--- config.mk ---
export PLATFORM = ihp-sg13g2
export DESIGN_NAME = spi_lcd_ctrl_flat
export DESIGN_NICKNAME = d
export VERILOG_FILES = /design/src/rtl/spi_lcd_pkg.sv /design/src/rtl/spi_lcd_if.sv /design/src/rtl/lcd_init_rom.sv /design/src/rtl/spi_lcd_ctrl.sv /design/src/flat_wrapper.sv
export SDC_FILE = /design/constraint.sdc
export NUM_CORES = 1
export LEC_CHECK = 0
export BUFFER_PORTS_ARGS = -buffer_cell sg13g2_buf_4
export CORE_MARGIN = 30
export CORE_UTILIZATION = 40
export CTS_CLUSTER_SIZE = 4
export DETAILED_ROUTE_END_ITERATION = 12
export GPL_ROUTABILITY_DRIVEN = 0
export PLACE_DENSITY = 0.6
export SLEW_MARGIN = 20
export SYNTH_ARGS = -nofsm -noshare
export SYNTH_HDL_FRONTEND = slang
export SYNTH_SLANG_ARGS = --single-unit
--- constraint.sdc ---
create_clock -name clk -period 2.15 [get_ports clk]
set_input_delay 0.1075 -clock clk [delete_from_list [all_inputs] [get_ports clk]]
set_output_delay 0.1075 -clock clk [all_outputs]
set_load 0.02 [all_outputs]
--- src/rtl/spi_lcd_pkg.sv ---
// Shared definitions for the SPI LCD init/write controller: ROM entry layout,
// opcodes and controller state encoding.
package spi_lcd_pkg;

  localparam int ENTRY_W = 10;

  typedef enum logic [1:0] {
    OP_CMD   = 2'b00,
    OP_DATA  = 2'b01,
    OP_DELAY = 2'b10,
    OP_END   = 2'b11
  } opcode_e;

  typedef struct packed {
    opcode_e    op;
    logic [7:0] arg;
  } rom_entry_t;

  typedef enum logic [2:0] {
    RST_LOW,
    RST_WAIT,
    FETCH,
    ISSUE,
    WAIT_DONE,
    DELAY,
    READY,
    WR_WAIT
  } state_e;

  function automatic rom_entry_t make_entry(input opcode_e op, input logic [7:0] arg);
    rom_entry_t e;
    e.op  = op;
    e.arg = arg;
    return e;
  endfunction

endpackage

--- src/rtl/spi_lcd_if.sv ---
// Handshake between the LCD controller (master) and an external SPI byte engine (slave).
interface spi_lcd_if;

  logic       spi_start;
  logic [7:0] spi_data;
  logic       spi_done;

  modport master (
    output spi_start,
    output spi_data,
    input  spi_done
  );

  modport slave (
    input  spi_start,
    input  spi_data,
    output spi_done
  );

endinterface

--- src/rtl/lcd_init_rom.sv ---
// Panel initialisation table: combinational lookup from index to a 10-bit entry.
module lcd_init_rom
  import spi_lcd_pkg::*;
#(
  parameter int INIT_LEN = 32,
  parameter int IDX_W    = $clog2(INIT_LEN + 1)
) (
  input  logic [IDX_W-1:0]   idx,
  output logic [ENTRY_W-1:0] entry
);

  // Anything past the table, or past INIT_LEN, reads back as END.
  always_comb begin
    entry = make_entry(OP_END, 8'h00);
    if (idx < IDX_W'(INIT_LEN)) begin
      case (idx)
        IDX_W'(0): entry = make_entry(OP_CMD,   8'h01);
        IDX_W'(1): entry = make_entry(OP_DELAY, 8'h02);
        IDX_W'(2): entry = make_entry(OP_CMD,   8'h3A);
        IDX_W'(3): entry = make_entry(OP_DATA,  8'h05);
        default:   entry = make_entry(OP_END,   8'h00);
      endcase
    end
  end

endmodule

--- src/rtl/spi_lcd_ctrl.sv ---
// LCD panel controller: pulses the panel reset, plays the init ROM through an
// external SPI byte engine, then forwards user bytes one at a time.
module spi_lcd_ctrl
  import spi_lcd_pkg::*;
#(
  parameter int RST_HOLD   = 1000,
  parameter int DELAY_UNIT = 50000,
  parameter int INIT_LEN   = 32
) (
  input  logic        clk,
  input  logic        reset,
  spi_lcd_if.master   spi,
  output logic        lcd_dc,
  output logic        lcd_rst_n,
  input  logic        wr_valid,
  input  logic        wr_dc,
  input  logic [7:0]  wr_data,
  output logic        wr_ready,
  output logic        init_done,
  output logic        busy
);

  localparam int CNT_MAX = (255 * DELAY_UNIT > RST_HOLD) ? 255 * DELAY_UNIT : RST_HOLD;
  localparam int CNT_W   = $clog2(CNT_MAX + 1);
  localparam int IDX_W   = $clog2(INIT_LEN + 1);

  state_e             state;
  logic [IDX_W-1:0]   idx;
  logic [CNT_W-1:0]   cnt;
  logic [CNT_W-1:0]   delay_last;
  logic [ENTRY_W-1:0] rom_word;
  rom_entry_t         entry;

  lcd_init_rom #(
    .INIT_LEN (INIT_LEN),
    .IDX_W    (IDX_W)
  ) u_rom (
    .idx   (idx),
    .entry (rom_word)
  );

  assign entry = rom_entry_t'(rom_word);

  // Single registered FSM; every output is a flop so the engine and panel see clean levels.
  always_ff @(posedge clk or posedge reset) begin
    if (reset) begin
      state         <= RST_LOW;
      idx           <= '0;
      cnt           <= '0;
      delay_last    <= '0;
      lcd_rst_n     <= 1'b0;
      lcd_dc        <= 1'b0;
      spi.spi_start <= 1'b0;
      spi.spi_data  <= 8'h00;
      wr_ready      <= 1'b0;
      init_done     <= 1'b0;
      busy          <= 1'b1;
    end else begin
      case (state)
        RST_LOW: begin
          if (cnt == CNT_W'(RST_HOLD - 1)) begin
            cnt       <= '0;
            lcd_rst_n <= 1'b1;
            state     <= RST_WAIT;
          end else begin
            cnt <= cnt + CNT_W'(1);
          end
        end

        RST_WAIT: begin
          if (cnt == CNT_W'(RST_HOLD - 1)) begin
            cnt   <= '0;
            idx   <= '0;
            state <= FETCH;
          end else begin
            cnt <= cnt + CNT_W'(1);
          end
        end

        FETCH: begin
          if (idx == IDX_W'(INIT_LEN) || entry.op == OP_END) begin
            init_done <= 1'b1;
            wr_ready  <= 1'b1;
            busy      <= 1'b0;
            state     <= READY;
          end else if (entry.op == OP_DELAY) begin
            // A zero-length delay just steps to the next entry without visiting DELAY.
            if (entry.arg == 8'h00) begin
              idx <= idx + IDX_W'(1);
            end else begin
              cnt        <= '0;
              delay_last <= CNT_W'(entry.arg) * CNT_W'(DELAY_UNIT) - CNT_W'(1);
              state      <= DELAY;
            end
          end else begin
            spi.spi_data  <= entry.arg;
            lcd_dc        <= entry.op[0];
            spi.spi_start <= 1'b1;
            state         <= ISSUE;
          end
        end

        ISSUE: begin
          spi.spi_start <= 1'b0;
          state         <= WAIT_DONE;
        end

        WAIT_DONE: begin
          if (spi.spi_done) begin
            idx   <= idx + IDX_W'(1);
            state <= FETCH;
          end
        end

        DELAY: begin
          if (cnt == delay_last) begin
            cnt   <= '0;
            idx   <= idx + IDX_W'(1);
            state <= FETCH;
          end else begin
            cnt <= cnt + CNT_W'(1);
          end
        end

        READY: begin
          if (wr_valid && wr_ready) begin
            spi.spi_data  <= wr_data;
            lcd_dc        <= wr_dc;
            spi.spi_start <= 1'b1;
            wr_ready      <= 1'b0;
            busy          <= 1'b1;
            state         <= WR_WAIT;
          end
        end

        WR_WAIT: begin
          spi.spi_start <= 1'b0;
          if (spi.spi_done) begin
            wr_ready <= 1'b1;
            busy     <= 1'b0;
            state    <= READY;
          end
        end

        default: begin
          state <= RST_LOW;
        end
      endcase
    end
  end

endmodule

--- src/flat_wrapper.sv ---
// flat-port wrapper written by rule: the top's interface ports become plain ports
module spi_lcd_ctrl_flat import spi_lcd_pkg::*;
#(
  parameter int RST_HOLD   = 1000,
  parameter int DELAY_UNIT = 50000,
  parameter int INIT_LEN   = 32
)
  (clk, reset, lcd_dc, lcd_rst_n, wr_valid, wr_dc, wr_data, wr_ready, init_done, busy, spi_spi_start, spi_spi_data, spi_spi_done);
  spi_lcd_if spi_i ();
  input  logic clk;
  input  logic reset;
  output logic lcd_dc;
  output logic lcd_rst_n;
  input  logic wr_valid;
  input  logic wr_dc;
  input  logic [7:0] wr_data;
  output logic wr_ready;
  output logic init_done;
  output logic busy;
  output wire logic [$bits(spi_i.spi_start)-1:0] spi_spi_start;
  output wire logic [$bits(spi_i.spi_data)-1:0] spi_spi_data;
  input wire logic [$bits(spi_i.spi_done)-1:0] spi_spi_done;
  assign spi_spi_start = spi_i.spi_start;
  assign spi_spi_data = spi_i.spi_data;
  assign spi_i.spi_done = spi_spi_done;
  spi_lcd_ctrl #(.RST_HOLD(RST_HOLD), .DELAY_UNIT(DELAY_UNIT), .INIT_LEN(INIT_LEN)) u_core (.clk(clk), .reset(reset), .spi(spi_i), .lcd_dc(lcd_dc), .lcd_rst_n(lcd_rst_n), .wr_valid(wr_valid), .wr_dc(wr_dc), .wr_data(wr_data), .wr_ready(wr_ready), .init_done(init_done), .busy(busy));
endmodule
==> flow_metrics.py, run 1 <==
metrics = {
    "detailed_routing": {
        "drc": 0,
        "wl_per_cell_um": 25.4,
        "drt_iter0_drc": 86,
        "drtPass1Iterations": 4,
        "wirelength_um": 11300,
        "detail-route-antenna-nets": 0,
        "num_vias": 2798,
        "post_drt_via_cell_ratio": 6.27,
    },
    "cts": {
        "post-cts-setup-buffers": 0,
        "cts_buffers": 17,
        "cts_hold_buf": 8,
        "cts_tree": "done",
        "clk_pin_slew_ns": 0.03,
        "ctsResizeCount": 0,
        "insertion_delay_ns": 0.33,
        "root_buffer": "buf_4",
        "cts_sinks": 58,
        "clk_path_buf_depth": 2,
        "htreeDepth": 4,
    },
    "final_layout": {
        "antenna_cells": 0,
        "fin_util": 0.486,
        "final_nets": 455,
        "syn2layout_area_growth_pct": 17.5,
        "drive_gt1_frac": 0.108,
    },
    "global_route": {
        "grtUsageTotal": 0.0483,
        "grt_pass1_vias": 2909,
        "grt_max_degree": 17,
        "antenna_found_initial": 0,
        "grt_pass1_wl_um": 18500,
        "grt_remaining_overflow": 0,
    },
    "power": {
        "power_density_nw_per_um2": 536,
        "p_leak_nw": 489,
        "ir_worst_vdd_uv": 9230,
        "power.total_mw": 3.67,
    },
    "timing": {
        "worst_pin_slew_ns": 0.432,
        "relSlewSlack": 0.828,
        "drv_slew": 0,
        "skew_ns": 0.00755,
        "final_hold_viol_count": 0,
        "drv_fanout": 1,
        "tns_ns": 0,
        "final.min_clock_period_ns": 1.79,
        "timing.final.crit_share": 0.834,
        "setup_viol": 0,
        "max_freq_ghz": 0.558,
        "rsz0062_at_grt": "no",
    },
    "synth": {
        "synth_area_leaders": "dfrbpq_1 49%, nor2_1 6.4%, xnor2_1 5.5%",
        "synth-seq-cells": 58,
        "seq_area_frac_synth": 0.489,
        "yosys.area.top_type_share": 0.489,
        "syn_nets": 387,
        "synth_commonest_cells": "58 x dfrbpq_1, 51 x nor2_1, 28 x a21oi_1",
        "yosys_warnings": 1,
        "synth_cells": 374,
        "synth_top_cell_by_area": "dfrbpq_1",
        "synth_area_um2": 5820,
        "synth.most_common_cell": "dfrbpq_1",
        "synthFlopType": "dfrbpq_1",
        "synth_cell_types": 30,
        "avgSynthCellArea_um2": 15.6,
    },
    "critical_path": {
        "critPathTopFamily": "simple AND/OR/NAND/NOR gates",
        "slowest_stage": "or4_1",
        "startpoint": "u_core.idx[4]",
        "rr_startpoint": "u_core.idx[4]",
        "slowest_delay_ns": 0.32,
        "path_buf_inv": 1,
        "arrival_ns": 2.01,
        "worstPathCellList": "or4_1 -> nor4_2 -> o21ai_1 -> buf_1 -> nor4_1 -> xnor2_1 -> nor2_1",
        "critPathMaxFanout": 8,
        "crit_type": "register to register",
        "worstPathRequired_ns": 2.36,
        "startpoint_type": "register",
        "critPathCaptureType": "register",
    },
    "place": {
        "port_buffers": 26,
        "place_hpwl_um": 8690,
    },
    "floorplan": {
        "core_um2": 14100,
        "boundaryPins": 27,
        "tap_cells": 0,
        "rows": 31,
        "initial_core_util": 0.414,
        "die_w_um": 181,
        "die_area_um2": 32600,
        "die-height_um": 181,
    },
    "run": {
        "drv_cap": 0,
    },
    "status": {
        "failed_checks": "max-fanout violations",
        "status": "finished, violations left",
    },
    "worst_hold_path": {
        "min_from": "wr_dc",
        "min_path_type": "primary input to register",
    },
}
-- worst paths after layout --
| check | to | slack, ns | cells after the start |
|---|---|---|---|
| setup / recovery | u_core.cnt[21] | 0.36 | 7 |
| hold / removal | u_core.lcd_dc | 0.07 | 4 |
| setup reg to reg | u_core.cnt[21] | 0.36 | 7 |
| hold reg to reg | u_core.lcd_rst_n | 0.28 | 2 |
| max in group asynchronous | u_core.spi.spi_start | 1.37 | 5 |
| min in group asynchronous | u_core.idx[4] | 0.12 | 2 |
-- registers in the layout (all words and copies together), names as in the netlist --
signal                count
u_core.busy               1
u_core.cnt               24
u_core.delay_last        11
u_core.idx                6
u_core.init_done          1
u_core.lcd_dc             1
u_core.lcd_rst_n          1
u_core.spi.spi_data       8
u_core.spi.spi_start      1
u_core.state              3
u_core.wr_ready           1
-- stage by stage --
step	instance area (um2)	setup WS, ns	instances	hold slack, ns
after floorplan	5820	0.768	374	0.206
after global placement	6280	0.359	415	0.274
after detailed placement	6280	0.359	415	0.276
after CTS	6840	0.346	446	0.0556
after global routing	6840	0.215	446	0.0517
final	6840	0.358	446	0.0734
-- area by class of cell --
type,instances,area (um2)
inverters,24,131
repair buffers,63,729
clock buffers,17,392
multi-input cells,278,2710
clock inverters,6,32.7
fillers,827,7220
flip-flops and latches,58,2840
-- cell families (layout without fill, tap and decap cells) --
group	Yosys count	after routing	synth area share
and+or+nand+nor	177	177	0.271
AOI/OAI and AO/OA	72	72	0.121
DFF	58	58	0.489
buffers and inverters	38	110	0.0455
xor gates and xnor gates	27	27	0.0674
muxes	2	2	0.00624
-- worst register-to-register path: stages (launching register included) --
cell,delay [ns]
dfrbpq_1,0.23
or4_1,0.32
nor4_2,0.24
o21ai_1,0.30
buf_1,0.20
nor4_1,0.21
xnor2_1,0.13
nor2_1,0.05
-- per-layer routing --
| metal | vias up | global-route usage | wire [um] | part of all wire |
|---|---|---|---|---|
| Metal4 | 0 | 0.000532 | 196 | 0.017 |
| Metal5 | - | 0 | 0 | 0 |
| Metal3 | 36 | 0.0802 | 5170 | 0.46 |
| Metal2 | 1279 | 0.116 | 5970 | 0.53 |
| Metal1 | 1483 | - | - | - |
-- where the power goes --
part           switching, mW  internal, mW
registers              0.113          1.73
clock network          0.319         0.568
logic                  0.548         0.384
-- cells in the final DEF, fill, tap and decap left out, types with 13 or more instances in the layout --
cell      count
a21oi_1      28
buf_1        26
xnor2_1      22
buf_8        16
nor2_1       51
and2_1       17
dfrbpq_1     58
o21ai_1      25
inv_1        30
nand3_1      15
buf_4        28
nor4_1       14
a22oi_1      13
nor3_1       14
nand2_1      22
No activity file was read; power rests on OpenSTA's default activity.
==> run 2, diff against run 1 <==
Clock period 2.15 ns to 1.7 ns, I/O delays scaled along.
==> run 2 against run 1 <==
  * The run still ends with max-fanout violations unresolved
  * Hold slack worse by 0.022 ns
  * Clock power up 27%
  * Register-to-register slack worse by 0.24 ns
  * Sequential cell count unchanged
  * Routed wire length up 1.1%
  * Core utilization up 0.26 points
  * Count of clock-buffer cells in the layout unchanged
  * Global-route usage about the same
  * Critical endpoint is now u_core.cnt[15]
==> flow_metrics.py, run 2 (synthesis results as in run 1) <==
metrics = {
    "timing": {
        "final.min_clock_period_ns": 1.58,
        "drv_fanout": 1,
        "final_hold_viol_count": 0,
        "timing.final.crit_share": 0.929,
        "skew_ns": 0.0132,
        "setup_viol": 0,
        "rsz0062_at_grt": "no",
        "relSlewSlack": 0.866,
        "fin_ws_ns": 0.121,
        "tns_ns": 0,
        "max_freq_ghz": 0.633,
        "drv_slew": 0,
        "worst_pin_slew_ns": 0.335,
    },
    "status": {
        "failed_checks": "max-fanout violations",
        "status": "finished, violations left",
    },
    "detailed_routing": {
        "detail-route-antenna-nets": 0,
        "wirelength_um": 11500,
        "drc": 0,
        "metal2Wirelength_um": 5840,
        "highest_layer": "Metal5",
        "wl_per_cell_um": 25.4,
        "post_drt_via_cell_ratio": 6.25,
        "num_vias": 2820,
        "wl_metal3_um": 5390,
        "drtPass1Iterations": 4,
        "routed-wl-metal4_um": 183,
        "drt_iter0_drc": 144,
    },
    "final_layout": {
        "top_regs": "u_core.cnt: 24 flops, u_core.delay_last: 11 flops, u_core.spi.spi_data: 8 flops",
        "regMostFlops": "u_core.cnt",
        "largest_reg_flops": 24,
        "antenna_cells": 0,
        "drive_gt1_frac": 0.113,
        "mostFrequentLayoutCells": "58 x dfrbpq_1, 51 x nor2_1, 30 x inv_1",
        "final_nets": 460,
        "syn2layout_area_growth_pct": 18.2,
        "layout_commonest_cell": "dfrbpq_1",
        "stdcell_count": 451,
        "fin_util": 0.489,
        "finalInstanceArea_um2": 6870,
    },
    "critical_path": {
        "slowest_delay_ns": 0.28,
        "worstPathRequired_ns": 1.92,
        "crit_type": "register to register",
        "startpoint_type": "register",
        "path_buf_inv": 1,
        "arrival_ns": 1.80,
        "critPathCaptureType": "register",
        "critPathTopFamily": "simple AND/OR/NAND/NOR gates",
        "worstPathCellList": "and4_1 -> mux2_1 -> nand4_1 -> or3_1 -> a22oi_1 -> buf_1 -> nor2_1",
        "critPathMaxFanout": 8,
        "slowest_stage": "or3_1",
    },
    "floorplan": {
        "die_w_um": 181,
        "die-height_um": 181,
        "tap_cells": 0,
        "rows": 31,
        "initial_core_util": 0.414,
        "core_um2": 14100,
        "boundaryPins": 27,
        "die_area_um2": 32600,
    },
    "place": {
        "dpl.cell_count": 419,
        "placed_area_um2": 6310,
        "place_hpwl_um": 8810,
        "post-place-ws_ns": 0.121,
        "port_buffers": 26,
    },
    "power": {
        "power_density_nw_per_um2": 678,
        "ir_worst_vdd_uv": 14900,
        "p_leak_nw": 481,
    },
    "global_route": {
        "grt_pass1_wl_um": 18600,
        "antenna_found_initial": 0,
        "grt_pass1_vias": 2924,
        "grt_max_degree": 17,
        "grtUsageTotal": 0.0485,
        "grt_remaining_overflow": 0,
    },
    "cts": {
        "cts_sinks": 58,
        "cts_tree": "done",
        "clk_pin_slew_ns": 0.03,
        "clk_path_buf_depth": 2,
        "cts_buffers": 17,
        "insertion_delay_ns": 0.34,
        "htreeDepth": 4,
        "root_buffer": "buf_4",
    },
    "worst_hold_path": {
        "min_path_type": "primary input to register",
    },
    "run": {
        "drv_cap": 0,
    },
}
## run 2: cell types whose count changed in the layout (fill, tap and decap cells not counted)
| cell | delta |
|---|---|
| buf_2 | +4 |
| buf_1 | +2 |
| buf_4 | -1 |
## run 2: final cells by class
type | count | area, um2
Clock buffer | 17 | 392
Multi-Input combinational cell | 278 | 2710
Inverter | 24 | 131
Fill cell | 847 | 7190
Timing Repair Buffer | 68 | 766
Clock inverter | 6 | 32.7
Sequential cell | 58 | 2840
## run 2: through the flow
step,hold slack [ns],power (mW)
2_1_floorplan,0.184,3.11
3_3_place_gp,0.253,3.51
3_5_place_dp,0.254,3.53
4_1_cts,0.0447,4.69
5_1_grt,0.0444,4.91
6_report,0.0517,4.66
## run 2: path summary, 6_finish.rpt
check,startpoint,slack (ns),cells past startpoint,endpoint
setup reg to reg,u_core.cnt[1],0.12,7,u_core.cnt[15]
hold reg to reg,u_core.init_done,0.29,1,u_core.init_done
hold / removal,spi_spi_done,0.05,5,u_core.wr_ready
setup / recovery,u_core.cnt[1],0.12,7,u_core.cnt[15]
max in group asynchronous,reset,1.15,4,u_core.cnt[6]
min in group asynchronous,reset,0.08,2,u_core.spi.spi_data[3]
## run 2: where the power goes
part           total (mW)  internal (mW)  switching (mW)
Combinational        1.21          0.493           0.712
Clock                1.13          0.718           0.414
Sequential           2.32           2.19           0.132
Total                4.66           3.40            1.26
## run 2: tightest hold or removal path: stages
cell and delay [ns]:
buf_4 0.07, nand3_1 0.04, o21ai_1 0.05, nand2_1 0.05, o21ai_1 0.04
## run 2: repair_timing
action,in CTS,in global routing
endpoints found under the hold margin,8,0
gates resized for setup,0,0
hold buffers,8,0
setup buffers,0,1
setup endpoints to repair,0,4
## run 2: metal layers
layer / vias to the layer above / GRT usage
Metal5: - / 0
Metal4: 4 / 0.000133
Metal3: 49 / 0.0848
Metal2: 1280 / 0.112
Metal1: 1487 / -
==> run 3, diff against run 2 <==
Settings changed: BUFFER_PORTS_ARGS -buffer_cell sg13g2_buf_4 to unset, DONT_BUFFER_PORTS set to 1, PLACE_DENSITY 0.6 to 0.57.
==> run 3 against run 2 <==
  * Clock skew decreased by 0.0079 ns
  * Setup slack lost 0.043 ns
  * The run still ends with max-fanout violations unresolved
  * Hold slack got worse by 0.050 ns
  * Cell count decreased by 4.7%
  * Combinational power down 20%
==> flow_metrics.py, run 3 (synthesis results as in run 1) <==
metrics = {
    "status": {
        "status": "finished, violations left",
        "failed_checks": "max-fanout violations",
    },
    "detailed_routing": {
        "num_vias": 2758,
        "drc": 0,
        "drtPass1Iterations": 4,
        "detail-route-antenna-nets": 0,
        "wirelength_um": 11000,
        "post_drt_via_cell_ratio": 6.41,
        "drt_iter0_drc": 135,
        "wl_per_cell_um": 25.7,
    },
    "timing": {
        "final_hold_viol_count": 0,
        "final.min_clock_period_ns": 1.62,
        "relSlewSlack": 0.866,
        "skew_ns": 0.00525,
        "timing.final.crit_share": 0.954,
        "rsz0062_at_grt": "no",
        "drv_fanout": 1,
        "setup_viol": 0,
        "drv_slew": 0,
        "worst_pin_slew_ns": 0.337,
        "max_freq_ghz": 0.616,
        "tns_ns": 0,
    },
    "critical_path": {
        "critPathMaxFanout": 8,
        "worstPathRequired_ns": 1.91,
        "crit_top_cell": "buf_1",
        "crit_type": "register to register",
        "arrival_ns": 1.84,
        "r2r_slack_ns": 0.08,
        "slowest_delay_ns": 0.24,
        "worstPathCellList": "or4_1 -> nor4_2 -> o21ai_1 -> buf_1 -> buf_1 -> nor3_1 -> xnor2_1 -> nor2_1",
        "rr_startpoint": "u_core.idx[4]",
        "critPathCaptureType": "register",
        "startpoint_type": "register",
        "worstRegToRegCells": 8,
        "path_buf_inv": 2,
        "critPathTopFamily": "simple AND/OR/NAND/NOR gates",
        "reg2reg_to": "u_core.cnt[10]",
        "slowest_stage": "dfrbpq_1",
    },
    "final_layout": {
        "antenna_cells": 0,
        "nFillCells": 832,
        "largest_reg_flops": 24,
        "regMostFlops": "u_core.cnt",
        "final_nets": 439,
        "regArea_um2": 2840,
        "drive_gt1_frac": 0.0465,
        "stdcell_count": 430,
        "top_regs": "u_core.cnt: 24 flops, u_core.delay_last: 11 flops, u_core.spi.spi_data: 8 flops",
        "layout_commonest_cell": "dfrbpq_1",
        "mostFrequentLayoutCells": "58 x dfrbpq_1, 51 x nor2_1, 35 x buf_1",
        "multi_input_area_um2": 2710,
        "syn2layout_area_growth_pct": 12.7,
    },
    "place": {
        "place_hpwl_um": 8380,
        "port_buffers": 0,
        "dpl.cell_count": 395,
    },
    "global_route": {
        "antenna_found_initial": 0,
        "grt_max_degree": 17,
        "grt_pass1_wl_um": 17500,
        "grt_pass1_vias": 2800,
        "grt_remaining_overflow": 0,
        "grtUsageTotal": 0.0463,
    },
    "floorplan": {
        "rows": 31,
        "die_area_um2": 32600,
        "boundaryPins": 27,
        "tap_cells": 0,
        "die_w_um": 181,
        "core_um2": 14100,
        "die-height_um": 181,
        "initial_core_util": 0.414,
    },
    "cts": {
        "cts_sinks": 58,
        "ctsResizeCount": 0,
        "insertion_delay_ns": 0.33,
        "clk_path_buf_depth": 2,
        "root_buffer": "buf_4",
        "cts_buffers": 17,
        "htreeDepth": 4,
        "cts_tree": "done",
        "clk_pin_slew_ns": 0.03,
    },
    "power": {
        "p_leak_nw": 501,
        "power_density_nw_per_um2": 686,
        "ir_worst_vdd_uv": 18700,
    },
    "run": {
        "drv_cap": 0,
    },
    "worst_hold_path": {
        "min_path_type": "primary input to asynchronous set/reset pin",
    },
}
run 3: cell types whose count changed in the layout (fill, tap and decap cells not counted), sizes merged:
cell	delta
buf	-24
dlygate4sd3	+3
run 3: through the flow:
stage	instance area [um2]	setup slack, ns	hold slack (ns)	total power, mW	util
finish	6560	0.0775	0.00149	4.50	0.466
global route	6560	0.00276	0.00608	4.74	0.466
CTS	6530	0.0999	0.00639	4.53	0.465
detailed placement	5940	0.105	0.197	3.38	0.423
global placement	5940	0.0973	0.189	3.38	0.423
floorplan	5820	0.318	0.184	3.11	-
run 3: timing repair:
| item | 4_1_cts | 5_1_grt |
|---|---|---|
| hold endpoints to repair | 12 | 1 |
| hold buffers | 10 | 1 |
| endpoints found under the setup margin | 0 | 8 |
| setup buffers | 0 | 1 |
run 3: area by class of cell:
cell class	count	area share
multi-input cells	278	0.414
flip-flops and latches	58	0.433
clock inverters	6	0.00498
repair buffers	47	0.0684
clock buffers	17	0.0598
inverters	24	0.0199
run 3: power breakdown:
part | switching (mW) | total (mW) | internal [mW]
clock network | 0.404 | 1.12 | 0.718
registers | 0.214 | 2.41 | 2.19
logic | 0.594 | 0.967 | 0.373
run 3: worst max path at each step:
stage | slack (ns) | from | endpoint | cells after the start
finish | 0.08 | u_core.idx[4] | u_core.cnt[10] | 8
floorplan | 0.32 | u_core.cnt[0] | u_core.cnt[16] | 8
global route | 0.003 | u_core.state[0] | u_core.cnt[10] | 8
CTS | 0.1 | u_core.idx[4] | u_core.cnt[10] | 8
global placement | 0.1 | u_core.idx[4] | u_core.cnt[10] | 8
detailed placement | 0.11 | u_core.idx[4] | u_core.cnt[10] | 8
run 3: layer usage:
metal	up-vias	GRT usage	share of wire	wire length [um]
Metal1	1445	-	-	-
Metal2	1261	0.113	0.53	5830
Metal3	52	0.0761	0.45	4990
Metal4	0	0.000133	0.018	204
Metal5	-	0	0	0
